### config.mk
export PLATFORM = ihp-sg13g2
export DESIGN_NAME = ccx_ic_xbar
export DESIGN_NICKNAME = d
export VERILOG_FILES = /design/src/rtl/ccx_ic_pkg.sv /design/src/rtl/ccx_ic_rr_arb.sv /design/src/rtl/ccx_ic_xbar.sv
export SDC_FILE = /design/constraint.sdc
export NUM_CORES = 1
export LEC_CHECK = 0
export BUFFER_PORTS_ARGS = -buffer_cell sg13g2_buf_4
export CORE_AREA = 25 25 285 288
export CTS_CLUSTER_DIAMETER = 150
export DETAILED_ROUTE_END_ITERATION = 7
export DIE_AREA = 0 0 310 313
export GPL_ROUTABILITY_DRIVEN = 0
export SYNTH_ARGS = -nofsm -noshare
export SYNTH_HDL_FRONTEND = slang
export SYNTH_SLANG_ARGS = --single-unit
export TNS_END_PERCENT = 20
### constraint.sdc
create_clock -name g_clk -period 3.2 [get_ports g_clk]
set_input_delay 0.32 -clock g_clk [delete_from_list [all_inputs] [get_ports g_clk]]
set_output_delay 0.32 -clock g_clk [all_outputs]
set_load 0.05 [all_outputs]
### src/rtl/ccx_ic_pkg.sv
// Shared types and helpers for the core complex N-master to M-slave crossbar.
package ccx_ic_pkg;

   localparam int CCX_AW     = 39;
   localparam int CCX_DW     = 64;
   localparam int CCX_MAX_AW = 64;

   typedef enum logic {ARB_IDLE, ARB_LOCKED} arb_state_t;

   // Addresses are zero-extended to CCX_MAX_AW so one helper serves any AW.
   function automatic logic addr_match(input logic [CCX_MAX_AW-1:0] addr,
                                       input logic [CCX_MAX_AW-1:0] base,
                                       input logic [CCX_MAX_AW-1:0] mask);
      return (addr & mask) == base;
   endfunction

endpackage

### src/rtl/ccx_ic_rr_arb.sv
// Per-slave arbiter: round-robin or fixed priority, holding its winner while the slave stalls.
module ccx_ic_rr_arb
   import ccx_ic_pkg::*;
#(
   parameter int  NM     = 2,
   parameter bit  ARB_RR = 1'b1,
   localparam int PW     = (NM > 1) ? $clog2(NM) : 1
) (
   input  logic          g_clk,
   input  logic          g_resetn,
   input  logic [NM-1:0] i_req,
   input  logic          i_s_gnt,
   output logic [NM-1:0] o_winner,
   output logic [NM-1:0] o_accept,
   output logic [PW-1:0] o_ptr,
   output logic [PW-1:0] o_lock_idx,
   output logic          o_locked
);

   arb_state_t    r_state;
   logic [PW-1:0] r_ptr;
   logic [PW-1:0] r_lock_idx;

   logic [NM-1:0] w_winner;
   logic [PW-1:0] w_win_idx;
   logic [PW-1:0] w_next_ptr;
   logic          w_found;
   int            w_j;

   // A locked slave keeps its stalled master; a vanished lock holder releases the slave.
   always_comb begin
      w_winner  = '0;
      w_win_idx = '0;
      w_found   = 1'b0;
      w_j       = 0;
      if (r_state == ARB_LOCKED) begin
         if (i_req[r_lock_idx]) begin
            w_winner[r_lock_idx] = 1'b1;
            w_win_idx            = r_lock_idx;
         end
      end else begin
         for (int i = 0; i < NM; i++) begin
            w_j = ARB_RR ? int'(r_ptr) + i : i;
            if (w_j >= NM) w_j = w_j - NM;
            if (!w_found && i_req[PW'(w_j)]) begin
               w_found             = 1'b1;
               w_winner[PW'(w_j)]  = 1'b1;
               w_win_idx           = PW'(w_j);
            end
         end
      end
   end

   assign w_next_ptr = (w_win_idx == PW'(NM-1)) ? '0 : w_win_idx + 1'b1;

   always_ff @(posedge g_clk or negedge g_resetn) begin
      if (!g_resetn) begin
         r_state    <= ARB_IDLE;
         r_ptr      <= '0;
         r_lock_idx <= '0;
      end else if (|w_winner) begin
         if (i_s_gnt) begin
            r_state <= ARB_IDLE;
            if (ARB_RR) r_ptr <= w_next_ptr;
         end else begin
            r_state    <= ARB_LOCKED;
            r_lock_idx <= w_win_idx;
         end
      end else begin
         r_state <= ARB_IDLE;
      end
   end

   assign o_winner   = w_winner;
   assign o_accept   = w_winner & {NM{i_s_gnt}};
   assign o_ptr      = r_ptr;
   assign o_lock_idx = r_lock_idx;
   assign o_locked   = (r_state == ARB_LOCKED);

endmodule

### src/rtl/ccx_ic_xbar.sv
// Address-decoded NM x NS memory crossbar with per-slave arbitration and
// one-cycle response routing back to each master.
module ccx_ic_xbar
   import ccx_ic_pkg::*;
#(
   parameter int             AW     = CCX_AW,
   parameter int             DW     = CCX_DW,
   parameter int             NM     = 2,
   parameter int             NS     = 3,
   parameter logic [NS*AW-1:0] S_BASE = {39'h10000000, 39'h00010000, 39'h00000000},
   parameter logic [NS*AW-1:0] S_MASK = {~39'h0FFFFFFF, ~39'h0000FFFF, ~39'h000003FF},
   parameter bit             ARB_RR = 1'b1,
   localparam int            SW     = DW / 8,
   localparam int            PW     = (NM > 1) ? $clog2(NM) : 1,
   localparam int            SSW    = (NS > 1) ? $clog2(NS) : 1
) (
   input  logic             g_clk,
   input  logic             g_resetn,
   input  logic [NM-1:0]    m_req,
   input  logic [NM*AW-1:0] m_addr,
   input  logic [NM-1:0]    m_wen,
   input  logic [NM*SW-1:0] m_strb,
   input  logic [NM*DW-1:0] m_wdata,
   output logic [NM-1:0]    m_gnt,
   output logic [NM-1:0]    m_err,
   output logic [NM*DW-1:0] m_rdata,
   output logic [NS-1:0]    s_req,
   output logic [NS*AW-1:0] s_addr,
   output logic [NS-1:0]    s_wen,
   output logic [NS*SW-1:0] s_strb,
   output logic [NS*DW-1:0] s_wdata,
   input  logic [NS-1:0]    s_gnt,
   input  logic [NS-1:0]    s_err,
   input  logic [NS*DW-1:0] s_rdata
);

   logic [NM-1:0][SSW-1:0] w_sel;
   logic [NM-1:0]          w_dec_err;
   logic [NS-1:0][NM-1:0]  w_sreq;
   logic [NS-1:0][NM-1:0]  w_win;
   logic [NS-1:0][NM-1:0]  w_acc;
   logic [NS-1:0][PW-1:0]  w_arb_ptr;
   logic [NS-1:0][PW-1:0]  w_arb_lock;
   logic [NS-1:0]          w_arb_locked;

   logic [NM-1:0]          r_rsp_vld;
   logic [NM-1:0]          r_rsp_dec;
   logic [NM-1:0][SSW-1:0] r_rsp_sel;

   // Descending scan so the lowest matching slave index wins on overlap.
   always_comb begin
      w_sel     = '0;
      w_dec_err = '1;
      for (int m = 0; m < NM; m++) begin
         for (int s = NS-1; s >= 0; s--) begin
            if (addr_match(CCX_MAX_AW'(m_addr[m*AW +: AW]),
                           CCX_MAX_AW'(S_BASE[s*AW +: AW]),
                           CCX_MAX_AW'(S_MASK[s*AW +: AW]))) begin
               w_sel[m]     = SSW'(s);
               w_dec_err[m] = 1'b0;
            end
         end
      end
   end

   always_comb begin
      w_sreq = '0;
      for (int s = 0; s < NS; s++)
         for (int m = 0; m < NM; m++)
            w_sreq[s][m] = m_req[m] && !w_dec_err[m] && (w_sel[m] == SSW'(s));
   end

   for (genvar gs = 0; gs < NS; gs++) begin : g_arb
      ccx_ic_rr_arb #(
         .NM     (NM),
         .ARB_RR (ARB_RR)
      ) u_arb (
         .g_clk      (g_clk),
         .g_resetn   (g_resetn),
         .i_req      (w_sreq[gs]),
         .i_s_gnt    (s_gnt[gs]),
         .o_winner   (w_win[gs]),
         .o_accept   (w_acc[gs]),
         .o_ptr      (w_arb_ptr[gs]),
         .o_lock_idx (w_arb_lock[gs]),
         .o_locked   (w_arb_locked[gs])
      );
   end

   // Winners are one-hot, so an idle slave sees an all-zero payload.
   always_comb begin
      s_req   = '0;
      s_addr  = '0;
      s_wen   = '0;
      s_strb  = '0;
      s_wdata = '0;
      for (int s = 0; s < NS; s++) begin
         s_req[s] = |w_win[s];
         for (int m = 0; m < NM; m++) begin
            if (w_win[s][m]) begin
               s_addr[s*AW +: AW]  = m_addr[m*AW +: AW];
               s_wen[s]            = m_wen[m];
               s_strb[s*SW +: SW]  = m_strb[m*SW +: SW];
               s_wdata[s*DW +: DW] = m_wdata[m*DW +: DW];
            end
         end
      end
   end

   always_comb begin
      m_gnt = m_req & w_dec_err;
      for (int s = 0; s < NS; s++) m_gnt = m_gnt | w_acc[s];
   end

   always_ff @(posedge g_clk or negedge g_resetn) begin
      if (!g_resetn) begin
         r_rsp_vld <= '0;
         r_rsp_dec <= '0;
         r_rsp_sel <= '0;
      end else begin
         r_rsp_vld <= m_gnt;
         for (int m = 0; m < NM; m++) begin
            if (m_gnt[m]) begin
               r_rsp_sel[m] <= w_sel[m];
               r_rsp_dec[m] <= w_dec_err[m];
            end
         end
      end
   end

   always_comb begin
      m_rdata = '0;
      m_err   = '0;
      for (int m = 0; m < NM; m++) begin
         if (r_rsp_vld[m]) begin
            if (r_rsp_dec[m]) begin
               m_err[m] = 1'b1;
            end else begin
               m_rdata[m*DW +: DW] = s_rdata[r_rsp_sel[m]*DW +: DW];
               m_err[m]            = s_err[r_rsp_sel[m]];
            end
         end
      end
   end

endmodule

==> results of run 1 <==
## routing by layer
| layer | global-route usage | share of wire | vias up | wire [microns] |
|---|---|---|---|---|
| Metal1 | - | - | 6290 | - |
| Metal2 | 0.255 | 0.47 | 6212 | 41900 |
| Metal3 | 0.197 | 0.49 | 506 | 43200 |
| Metal4 | 0.00127 | 0.034 | 35 | 2980 |
| Metal5 | 0.000907 | 0.0051 | - | 448 |
## cells by family (layout without fill, tap and decap cells)
| family | count (synthesis) | count (layout) | synth area share |
|---|---|---|---|
| AOI/OAI and AO/OA | 422 | 422 | 0.333 |
| buffers and inverters | 477 | 1322 | 0.247 |
| DFF | 17 | 17 | 0.0627 |
| muxes | 132 | 132 | 0.180 |
| other | 1 | 61 | 0.000546 |
| and+or+nand+nor | 291 | 291 | 0.177 |
## worst max path at each step
stage / depth (start not counted) / from / endpoint / slack [ns]
2_1_floorplan: 9 / m_addr[24] / s_strb[0] / 1.21
3_3_place_gp: 11 / m_addr[76] / s_addr[8] / 0.73
3_5_place_dp: 11 / m_addr[76] / s_addr[7] / 0.70
4_1_cts: 11 / m_addr[76] / s_addr[8] / 0.69
5_1_grt: 11 / m_addr[77] / s_addr[5] / 0.48
6_report: 11 / m_addr[77] / s_addr[8] / 0.68
## worst max-delay path, stage by stage
cell and delay, ns:
buf_4 0.06, nor4_1 0.16, nand3_1 0.41, nor4_1 0.25, buf_2 0.19, buf_2 0.15
buf_1 0.18, buf_1 0.18, nand2_1 0.09, o21ai_1 0.06, buf_4 0.16
## synthesized netlist by cell type (all sizes together)
| library cell | instances |
|---|---|
| a21oi | 5 |
| or2 | 6 |
| nand3 | 6 |
| tielo | 1 |
| nand4 | 8 |
| nand2 | 94 |
| dfrbpq | 17 |
| a221oi | 4 |
| a21o | 3 |
| nor2b | 7 |
| mux2 | 132 |
| a22oi | 319 |
| nand2b | 2 |
| nor4 | 17 |
| or3 | 2 |
| nand3b | 1 |
| or4 | 2 |
| o21ai | 91 |
| nor3 | 4 |
| inv | 288 |
| and2 | 4 |
| buf | 189 |
| nor2 | 138 |
## power groups by stage
| stage | Clock [uW] | Sequential, uW | Combinational [uW] |
|---|---|---|---|
| floorplan | 0 | 284 | 179 |
| global placement | 0 | 283 | 526 |
| detailed placement | 0 | 283 | 539 |
| CTS | 180 | 281 | 541 |
| global route | 191 | 281 | 584 |
| finish | 178 | 281 | 551 |
## flip-flops by register name, indices dropped and copies added, names as in the netlist
name                    count
g_arb.u_arb.o_ptr           3
r_rsp_vld                   2
g_arb.u_arb.o_locked        3
g_arb.u_arb.o_lock_idx      3
r_rsp_sel                   4
r_rsp_dec                   2
## stage by stage
| stage | area, sq um | worst slack [ns] | instances | util |
|---|---|---|---|---|
| floorplan | 13700 | 1.21 | 1400 | - |
| global placement | 25600 | 0.733 | 2237 | 0.378 |
| detailed placement | 25600 | 0.700 | 2237 | 0.378 |
| CTS | 25700 | 0.693 | 2245 | 0.380 |
| global route | 25700 | 0.483 | 2245 | 0.380 |
| finish | 25700 | 0.679 | 2245 | 0.380 |
## final cells by class
type / count / area share
Timing Repair Buffer: 1026 / 0.527
Multi-Input combinational cell: 845 / 0.357
Inverter: 288 / 0.0610
Sequential cell: 17 / 0.0324
Tie cell: 61 / 0.0172
Clock buffer: 5 / 0.00459
Clock inverter: 3 / 0.000635
==> impl_metrics.env, run 1 <==
export IMPL_period_needed_ns=2.52
export IMPL_setup_viol=0
export IMPL_ctsHoldBuffers=0
export IMPL_slew_violations=0
export IMPL_ys_seq_area_frac=0.0627
export IMPL_numClockSinks=17
export IMPL_core_sq_um=67600
export IMPL_tap_cells=0
export IMPL_die_width_microns=310
export IMPL_clk_path_buf_depth=2
export IMPL_dieArea_sq_um=97000
export IMPL_path_clk_slew_ns=0.02
export IMPL_hold_viol=0
export IMPL_cts_root_buf="buf_8"
export IMPL_grt_pass1_wl_mm=119
export IMPL_yosysTopAreaCellShare=0.260
export IMPL_synth_seq_cells=17
export IMPL_drt_iter0_markers=868
export IMPL_viasPerCell=5.81
export IMPL_clk_latency_ns=0.14
export IMPL_p_per_area_nw_per_um2=39.3
export IMPL_die_h_microns=313
export IMPL_fin_skew_ns=0.00176
export IMPL_grt_max_degree=9
export IMPL_slew_headroom=0.813
export IMPL_totalPowerFinal_uw=1010
export IMPL_wl_per_cell_microns=39.4
export IMPL_rows=69
export IMPL_antenna_found_initial=1
export IMPL_ys_types=29
export IMPL_insertedDiodeCount=0
export IMPL_drtAntennaViolNets=0
export IMPL_grt_usage=0.112
export IMPL_initial_core_util=0.197
export IMPL_drv_fanout=0
export IMPL_hp_class="reg -> reg"
export IMPL_htreeDepth=2
export IMPL_p_sw_uw=302
export IMPL_crit_fanout=8
export IMPL_avgSynthCellArea_sq_um=9.93
export IMPL_path_class="in -> out"
export IMPL_cts_resized=0
export IMPL_p_int_uw=705
export IMPL_numCtsBuffers=5
export IMPL_swShare=0.299
export IMPL_r2r_cells=7
export IMPL_netlist_area_sq_um=13300
export IMPL_cts_tree="done"
export IMPL_cp_data_arrival_time_ns=2.20
export IMPL_routed_wl_mm=88.5
export IMPL_cp_data_required_time_ns=2.88
export IMPL_route_vias_total=13000
export IMPL_gr_total_overflow=0
export IMPL_synth_area_leaders="a22oi_1 26%, mux2_1 18%, inv_1 12%"
export IMPL_most_common_layout_cells="836 x buf_4, 319 x a22oi_1, 291 x inv_1, 175 x buf_1, 138 x nor2_1"
export IMPL_multi_input_area_sq_um=9180
export IMPL_ioPinCount=897
export IMPL_p_comb_frac=0.545
export IMPL_hold_path_endpoint="r_rsp_sel[3]"
export IMPL_irDropWorstVdd_uv=1490
export IMPL_rsz0062_at_grt="false"
export IMPL_fin_hold_ws_ns=0.295
export IMPL_maxCapViolations=0
export IMPL_startpoint_type="input pin"
export IMPL_r2r_slack_ns=1.77
export IMPL_yosysTopAreaCell="a22oi_1"
export IMPL_fillers=4492
export IMPL_final_common_cell="buf_4"
export IMPL_grt_pass1_vias=13200
export IMPL_yosysWarnings=1
export IMPL_hold_path_cell_count=2
export IMPL_drcViolationCount=0
export IMPL_fmax_ghz=0.397
export IMPL_status="finished, final reports clean"
export IMPL_period_share=0.788
export IMPL_final_nets=2670
export IMPL_tns_ns=0
export IMPL_p_leak_uw=2.84
export IMPL_cp_end_kind="output port"
export IMPL_r2r_end="g_arb[1].u_arb.o_locked"
export IMPL_syn_to_final_growth_pct=93.3
export IMPL_worstReg2RegStart="g_arb[1].u_arb.o_locked"
export IMPL_hold_start="r_rsp_sel[3]"
export IMPL_postCtsSetupBuffers=0
export IMPL_clkPwrFrac=0.176
export IMPL_tightest_slew_ns=0.470
export IMPL_seq_power_share=0.279
export IMPL_regArea_sq_um=833
export IMPL_syn_inst=1340
export IMPL_dp_hpwl_mm=80.6
export IMPL_drtPass1Iterations=5
export IMPL_port_buffers=835
export IMPL_final_layout_size_suffix_gt1_frac=0.384
No activity file was read; power rests on OpenSTA's default activity.
==> run 2, diff against run 1 <==
==> constraint.sdc (replaced) <==
create_clock -name g_clk -period 2.1 [get_ports g_clk]
set_input_delay 0.21 -clock g_clk [delete_from_list [all_inputs] [get_ports g_clk]]
set_output_delay 0.21 -clock g_clk [all_outputs]
set_load 0.05 [all_outputs]
==> impl_metrics.env, run 2 (synthesized netlist as in run 1, its figures left out) <==
export IMPL_status="finished, final reports clean"
export IMPL_p_leak_uw=2.83
export IMPL_clk_latency_ns=0.14
export IMPL_viasPerCell=5.79
export IMPL_maxCapViolations=0
export IMPL_die_h_microns=313
export IMPL_critPathMaxStageDelay_ns=0.22
export IMPL_clk_path_buf_depth=2
export IMPL_postLayoutCoreUtil=0.387
export IMPL_hp_class="in -> reg"
export IMPL_insertedDiodeCount=0
export IMPL_drtPass1Iterations=4
export IMPL_most_common_layout_cells="846 x buf_4, 319 x a22oi_1, 291 x inv_1, 147 x buf_1, 138 x nor2_1"
export IMPL_setup_ws_ns=0.147
export IMPL_r2r_slack_ns=0.82
export IMPL_ioPinCount=897
export IMPL_port_buffers=835
export IMPL_crit_top_cell="buf_4"
export IMPL_tap_cells=0
export IMPL_path_class="in -> out"
export IMPL_route_vias_total=13100
export IMPL_busiest_layer="Metal2"
export IMPL_core_sq_um=67600
export IMPL_setup_viol=0
export IMPL_rsz0062_at_grt="false"
export IMPL_grtUsagemetal3=0.202
export IMPL_crit_fanout=8
export IMPL_cts_root_buf="buf_8"
export IMPL_final_nets=2691
export IMPL_grt_util_metal4=0.00258
export IMPL_slew_headroom=0.822
export IMPL_numClockSinks=17
export IMPL_rows=69
export IMPL_cp_slowest_cell="nor4_2"
export IMPL_tightest_slew_ns=0.447
export IMPL_final_layout_size_suffix_gt1_frac=0.402
export IMPL_antenna_found_initial=0
export IMPL_cp_data_arrival_time_ns=1.74
export IMPL_grt_max_degree=9
export IMPL_cp_data_required_time_ns=1.89
export IMPL_cp_end_kind="output port"
export IMPL_pre_cts_ws_ns=0.0536
export IMPL_period_share=0.930
export IMPL_drv_fanout=0
export IMPL_drcViolationCount=0
export IMPL_initial_core_util=0.197
export IMPL_dieArea_sq_um=97000
export IMPL_routed_wl_mm=89.5
export IMPL_fillers=4430
export IMPL_fmax_ghz=0.512
export IMPL_worst_path_buf_inv=6
export IMPL_regMostFlops="r_rsp_sel"
export IMPL_largest_reg_flops=4
export IMPL_dp_hpwl_mm=81.8
export IMPL_die_width_microns=310
export IMPL_hold_viol=0
export IMPL_drt_iter0_markers=941
export IMPL_cp_top_family="buffers and inverters"
export IMPL_cts_tree="done"
export IMPL_fin_skew_ns=0.00296
export IMPL_numCtsBuffers=5
export IMPL_grt_usage=0.114
export IMPL_irDropWorstVdd_uv=3170
export IMPL_syn_to_final_growth_pct=96.8
export IMPL_crit_path_cell_trace="buf_4, nor4_1, nand3_1, buf_4, nor4_2, buf_8, buf_8, buf_1, nand2_1, o21ai_1, buf_4"
export IMPL_p_per_area_nw_per_um2=59.3
export IMPL_tns_ns=0
export IMPL_wl_per_cell_microns=39.5
export IMPL_startpoint_type="input pin"
export IMPL_htreeDepth=2
export IMPL_placed_area_sq_um=26000
export IMPL_grt_pass1_vias=13300
export IMPL_ctsHoldBuffers=0
export IMPL_global_route_usage_metal2=0.257
export IMPL_grt_pass1_wl_mm=121
export IMPL_period_needed_ns=1.95
export IMPL_gr_total_overflow=0
export IMPL_final_common_cell="buf_4"
export IMPL_drtAntennaViolNets=0
export IMPL_design_area_sq_um=26200
export IMPL_path_clk_slew_ns=0.03
export IMPL_slew_violations=0
-- run 2: through the flow --
step | hold slack (ns) | std cells | power [uW]
6_report | 0.222 | 2266 | 1550
5_1_grt | 0.211 | 2266 | 1620
4_1_cts | 0.212 | 2264 | 1540
3_5_place_dp | 0.289 | 2256 | 1260
3_3_place_gp | 0.287 | 2255 | 1240
2_1_floorplan | 0.263 | 1400 | 704
-- run 2: area by class of cell --
| type | count | area (sq um) | share of cell area |
|---|---|---|---|
| multi-input cells | 845 | 9190 | 0.351 |
| flip-flops and latches | 17 | 833 | 0.0318 |
| inverters | 288 | 1570 | 0.0599 |
| repair buffers | 1047 | 14000 | 0.535 |
| tie cells | 61 | 443 | 0.0169 |
| clock buffers | 5 | 118 | 0.00450 |
| clock inverters | 3 | 16.3 | 0.000624 |
-- run 2: final timing paths --
path	start	endpoint	depth (start not counted)
setup / recovery	m_addr[77]	s_wdata[16]	11
hold / removal	s_gnt[0]	g_arb[0].u_arb.o_locked	2
setup reg to reg	g_arb[1].u_arb.o_locked	g_arb[1].u_arb.o_locked	7
hold reg to reg	g_arb[0].u_arb.o_lock_idx	g_arb[0].u_arb.o_lock_idx	1
max in group asynchronous	g_resetn	g_arb[0].u_arb.o_lock_idx	2
min in group asynchronous	g_resetn	g_arb[2].u_arb.o_ptr	1
-- run 2: report_power, final --
part	total [uW]	internal (uW)	switching (uW)
combinational	849	468	381
sequential	429	428	0.523
clock	275	179	92.8
total	1550	1070	475
-- run 2: metal layers --
layer   wire (microns)  vias up
Metal1               -     6333
Metal2           41900     6307
Metal3           44100      476
Metal4            3230        8
Metal5             248        -
-- run 2: timing repair --
item	4_1_cts	5_1_grt
hold endpoints to repair	0	0
gates resized for setup	0	5
setup buffers	0	2
setup endpoints to repair	0	75
==> run 3, diff against run 2 <==
--- a/config.mk
+++ b/config.mk
@@ -6,12 +6,14 @@
 export NUM_CORES = 1
 export LEC_CHECK = 0
 export BUFFER_PORTS_ARGS = -buffer_cell sg13g2_buf_4
-export CORE_AREA = 25 25 285 288
+export CAP_MARGIN = 30
+export CORE_AREA = 25 25 279 282
 export CTS_CLUSTER_DIAMETER = 150
 export DETAILED_ROUTE_END_ITERATION = 7
-export DIE_AREA = 0 0 310 313
+export DIE_AREA = 0 0 304 307
 export GPL_ROUTABILITY_DRIVEN = 0
 export SYNTH_ARGS = -nofsm -noshare
 export SYNTH_HDL_FRONTEND = slang
+export SYNTH_HIERARCHICAL = 1
 export SYNTH_SLANG_ARGS = --single-unit
 export TNS_END_PERCENT = 20
==> impl_metrics.env, run 3 <==
export IMPL_status="complete, but fails checks"
export IMPL_violations="setup timing"
export IMPL_ioPinCount=897
export IMPL_htreeDepth=2
export IMPL_clk_latency_ns=0.14
export IMPL_critPathMaxStageDelay_ns=0.21
export IMPL_dp_hpwl_mm=100
export IMPL_drtAntennaViolNets=0
export IMPL_die_width_microns=304
export IMPL_most_common_layout_cells="873 x buf_4, 419 x nand2_1, 251 x a22oi_1, 227 x o21ai_1, 201 x buf_1"
export IMPL_ys_types=25
export IMPL_synth_seq_cells=17
export IMPL_cts_tree="done"
export IMPL_hp_class="in -> async"
export IMPL_final_layout_size_suffix_gt1_frac=0.416
export IMPL_crit_fanout=8
export IMPL_initial_core_util=0.235
export IMPL_wl_per_cell_microns=41.2
export IMPL_synthMuxAreaShare=0.156
export IMPL_drt_iter0_markers=1573
export IMPL_ys_seq_area_frac=0.0552
export IMPL_fmax_ghz=0.475
export IMPL_routed_wl_mm=112
export IMPL_tightest_slew_ns=0.389
export IMPL_numCtsBuffers=5
export IMPL_final_nets=3134
export IMPL_core_sq_um=64200
export IMPL_tap_cells=0
export IMPL_yosys_area_share_simple=0.328
export IMPL_startpoint_type="input pin"
export IMPL_avgSynthCellArea_sq_um=9.47
export IMPL_yosysTopAreaCellShare=0.213
export IMPL_dieArea_sq_um=93300
export IMPL_port_buffers=896
export IMPL_cp_end_kind="output port"
export IMPL_grt_max_degree=9
export IMPL_regMostFlops="r_rsp_sel"
export IMPL_pre_cts_ws_ns=-0.344
export IMPL_p_per_area_nw_per_um2=45.0
export IMPL_irDropWorstVdd_uv=995
export IMPL_netlist_area_sq_um=15100
export IMPL_drcViolationCount=0
export IMPL_p_leak_uw=2.32
export IMPL_slew_violations=0
export IMPL_gr_total_overflow=0
export IMPL_synth_area_leaders="nand2_1 21%, a22oi_1 18%, mux2_1 16%"
export IMPL_grt_pass1_wl_mm=149
export IMPL_crit_path_cell_trace="buf_16, nor4_2, nand3_1, buf_4, or2_2, buf_8, nor2_2, and3_2, buf_16, buf_16, buf_16, buf_16, buf_8, nand2_2, o21ai_1, buf_4"
export IMPL_viasPerCell=6.11
export IMPL_regArea_sq_um=833
export IMPL_period_share=1.00
export IMPL_route_vias_total=16600
export IMPL_setup_viol=3
export IMPL_ctsHoldBuffers=0
export IMPL_die_h_microns=307
export IMPL_maxCapViolations=0
export IMPL_rsz0062_at_grt="true"
export IMPL_clk_path_buf_depth=2
export IMPL_synth_most_common_cell="nand2_1"
export IMPL_crit_top_cell="buf_16"
export IMPL_rows=67
export IMPL_multi_input_area_sq_um=12500
export IMPL_grt_pass1_vias=16400
export IMPL_numClockSinks=17
export IMPL_synth_xor_xnor_area_share=0
export IMPL_fillers=3848
export IMPL_synth_compound_area_share=0.331
export IMPL_path_clk_slew_ns=0.03
export IMPL_hold_viol=0
export IMPL_fin_skew_ns=0.00264
export IMPL_insertedDiodeCount=0
export IMPL_path_class="in -> out"
export IMPL_synthTopCellsByCount="443 x nand2_1, 251 x a22oi_1, 227 x o21ai_1"
export IMPL_final_common_cell="buf_4"
export IMPL_cts_root_buf="buf_8"
export IMPL_cp_slowest_cell="nand3_1"
export IMPL_cp_data_arrival_time_ns=1.90
export IMPL_drtPass1Iterations=5
export IMPL_yosysWarnings=6
export IMPL_largest_reg_flops=4
export IMPL_cp_data_required_time_ns=1.89
export IMPL_yosysTopAreaCell="nand2_1"
export IMPL_synth_comb_area_leader="compound AO/OA/AOI/OAI gates"
export IMPL_synth_nets=2019
export IMPL_synth_main_ff_cell="dfrbpq_1"
export IMPL_syn_to_final_growth_pct=119
export IMPL_tns_ns=-0.0120
export IMPL_syn_inst=1593
export IMPL_period_needed_ns=2.11
export IMPL_grt_usage=0.148
export IMPL_antenna_found_initial=0
export IMPL_slew_headroom=0.845
export IMPL_drv_fanout=0
export IMPL_setup_ws_ns=-0.00520
## run 3: changes by cell type in the layout (fill, tap and decap cells not counted), moves of 54 or more
cell     previous run  this run
a22oi_1           319       251
buf_1             147       201
buf_8              17       108
inv_1             291       133
nand2_1            94       419
o21ai_1            91       227
tielo              61         0
## run 3: cell families after synthesis
group                  after synthesis
and+or+nand+nor                    651
buffers and inverters              295
muxes                              130
AOI/OAI and AO/OA                  500
DFF                                 17
## run 3: power by group
part / total, uW / switching, uW / internal (uW)
Sequential: 426 / 0.702 / 425
Clock: 278 / 96.9 / 179
Combinational: 784 / 303 / 480
## run 3: through the flow
step	total power, uW	cells	instance area (sq um)	util	hold WS, ns
3_5_place_dp	1180	2682	30900	0.482	0.302
6_report	1490	2709	33100	0.515	0.246
5_1_grt	1550	2709	33100	0.515	0.233
4_1_cts	1460	2699	31700	0.494	0.239
3_3_place_gp	1160	2678	30900	0.482	0.292
2_1_floorplan	559	1593	15100	-	0.270
## run 3: layout make-up
class,count,share of cell area
Inverter,135,0.0225
Sequential cell,17,0.0252
Clock inverter,3,0.000494
Clock buffer,5,0.00357
Timing Repair Buffer,1268,0.571
Multi-Input combinational cell,1281,0.378
## run 3: routing by layer
metal / wire length (microns) / vias up / global-route usage
Metal5: 437 / - / 0.000839
Metal3: 53400 / 763 / 0.254
Metal1: - / 7726 / -
Metal4: 6690 / 34 / 0.0128
Metal2: 51000 / 8039 / 0.332
## run 3: path summary, 6_finish.rpt
| path | depth (start not counted) | end | start | slack, ns |
|---|---|---|---|---|
| max | 16 | s_addr[68] | m_addr[66] | -0.005 |
| min | 1 | r_rsp_vld[0] | g_resetn | 0.25 |
| max reg2reg | 10 | r_rsp_sel[0] | g_arb[1].u_arb/o_locked | 0.71 |
| min reg2reg | 2 | g_arb[2].u_arb/o_lock_idx | g_arb[2].u_arb/o_lock_idx | 0.30 |
| max in group asynchronous | 3 | g_arb[1].u_arb/o_lock_idx | g_resetn | 1.28 |
| min in group g_clk | 4 | g_arb[2].u_arb/o_locked | s_gnt[2] | 0.28 |
## run 3: worst max-delay path: cells and delay by family
kind | cells | cell delay [ns]
simple gates | 6 | 0.80
compound gates | 1 | 0.06
buf+inv | 9 | 0.82
## run 3: repair_timing
action	4_1_cts	5_1_grt
pin swaps	28	54
endpoints found under the setup margin	247	325
setup buffers	9	14
resized for setup	70	129
cloned	0	0
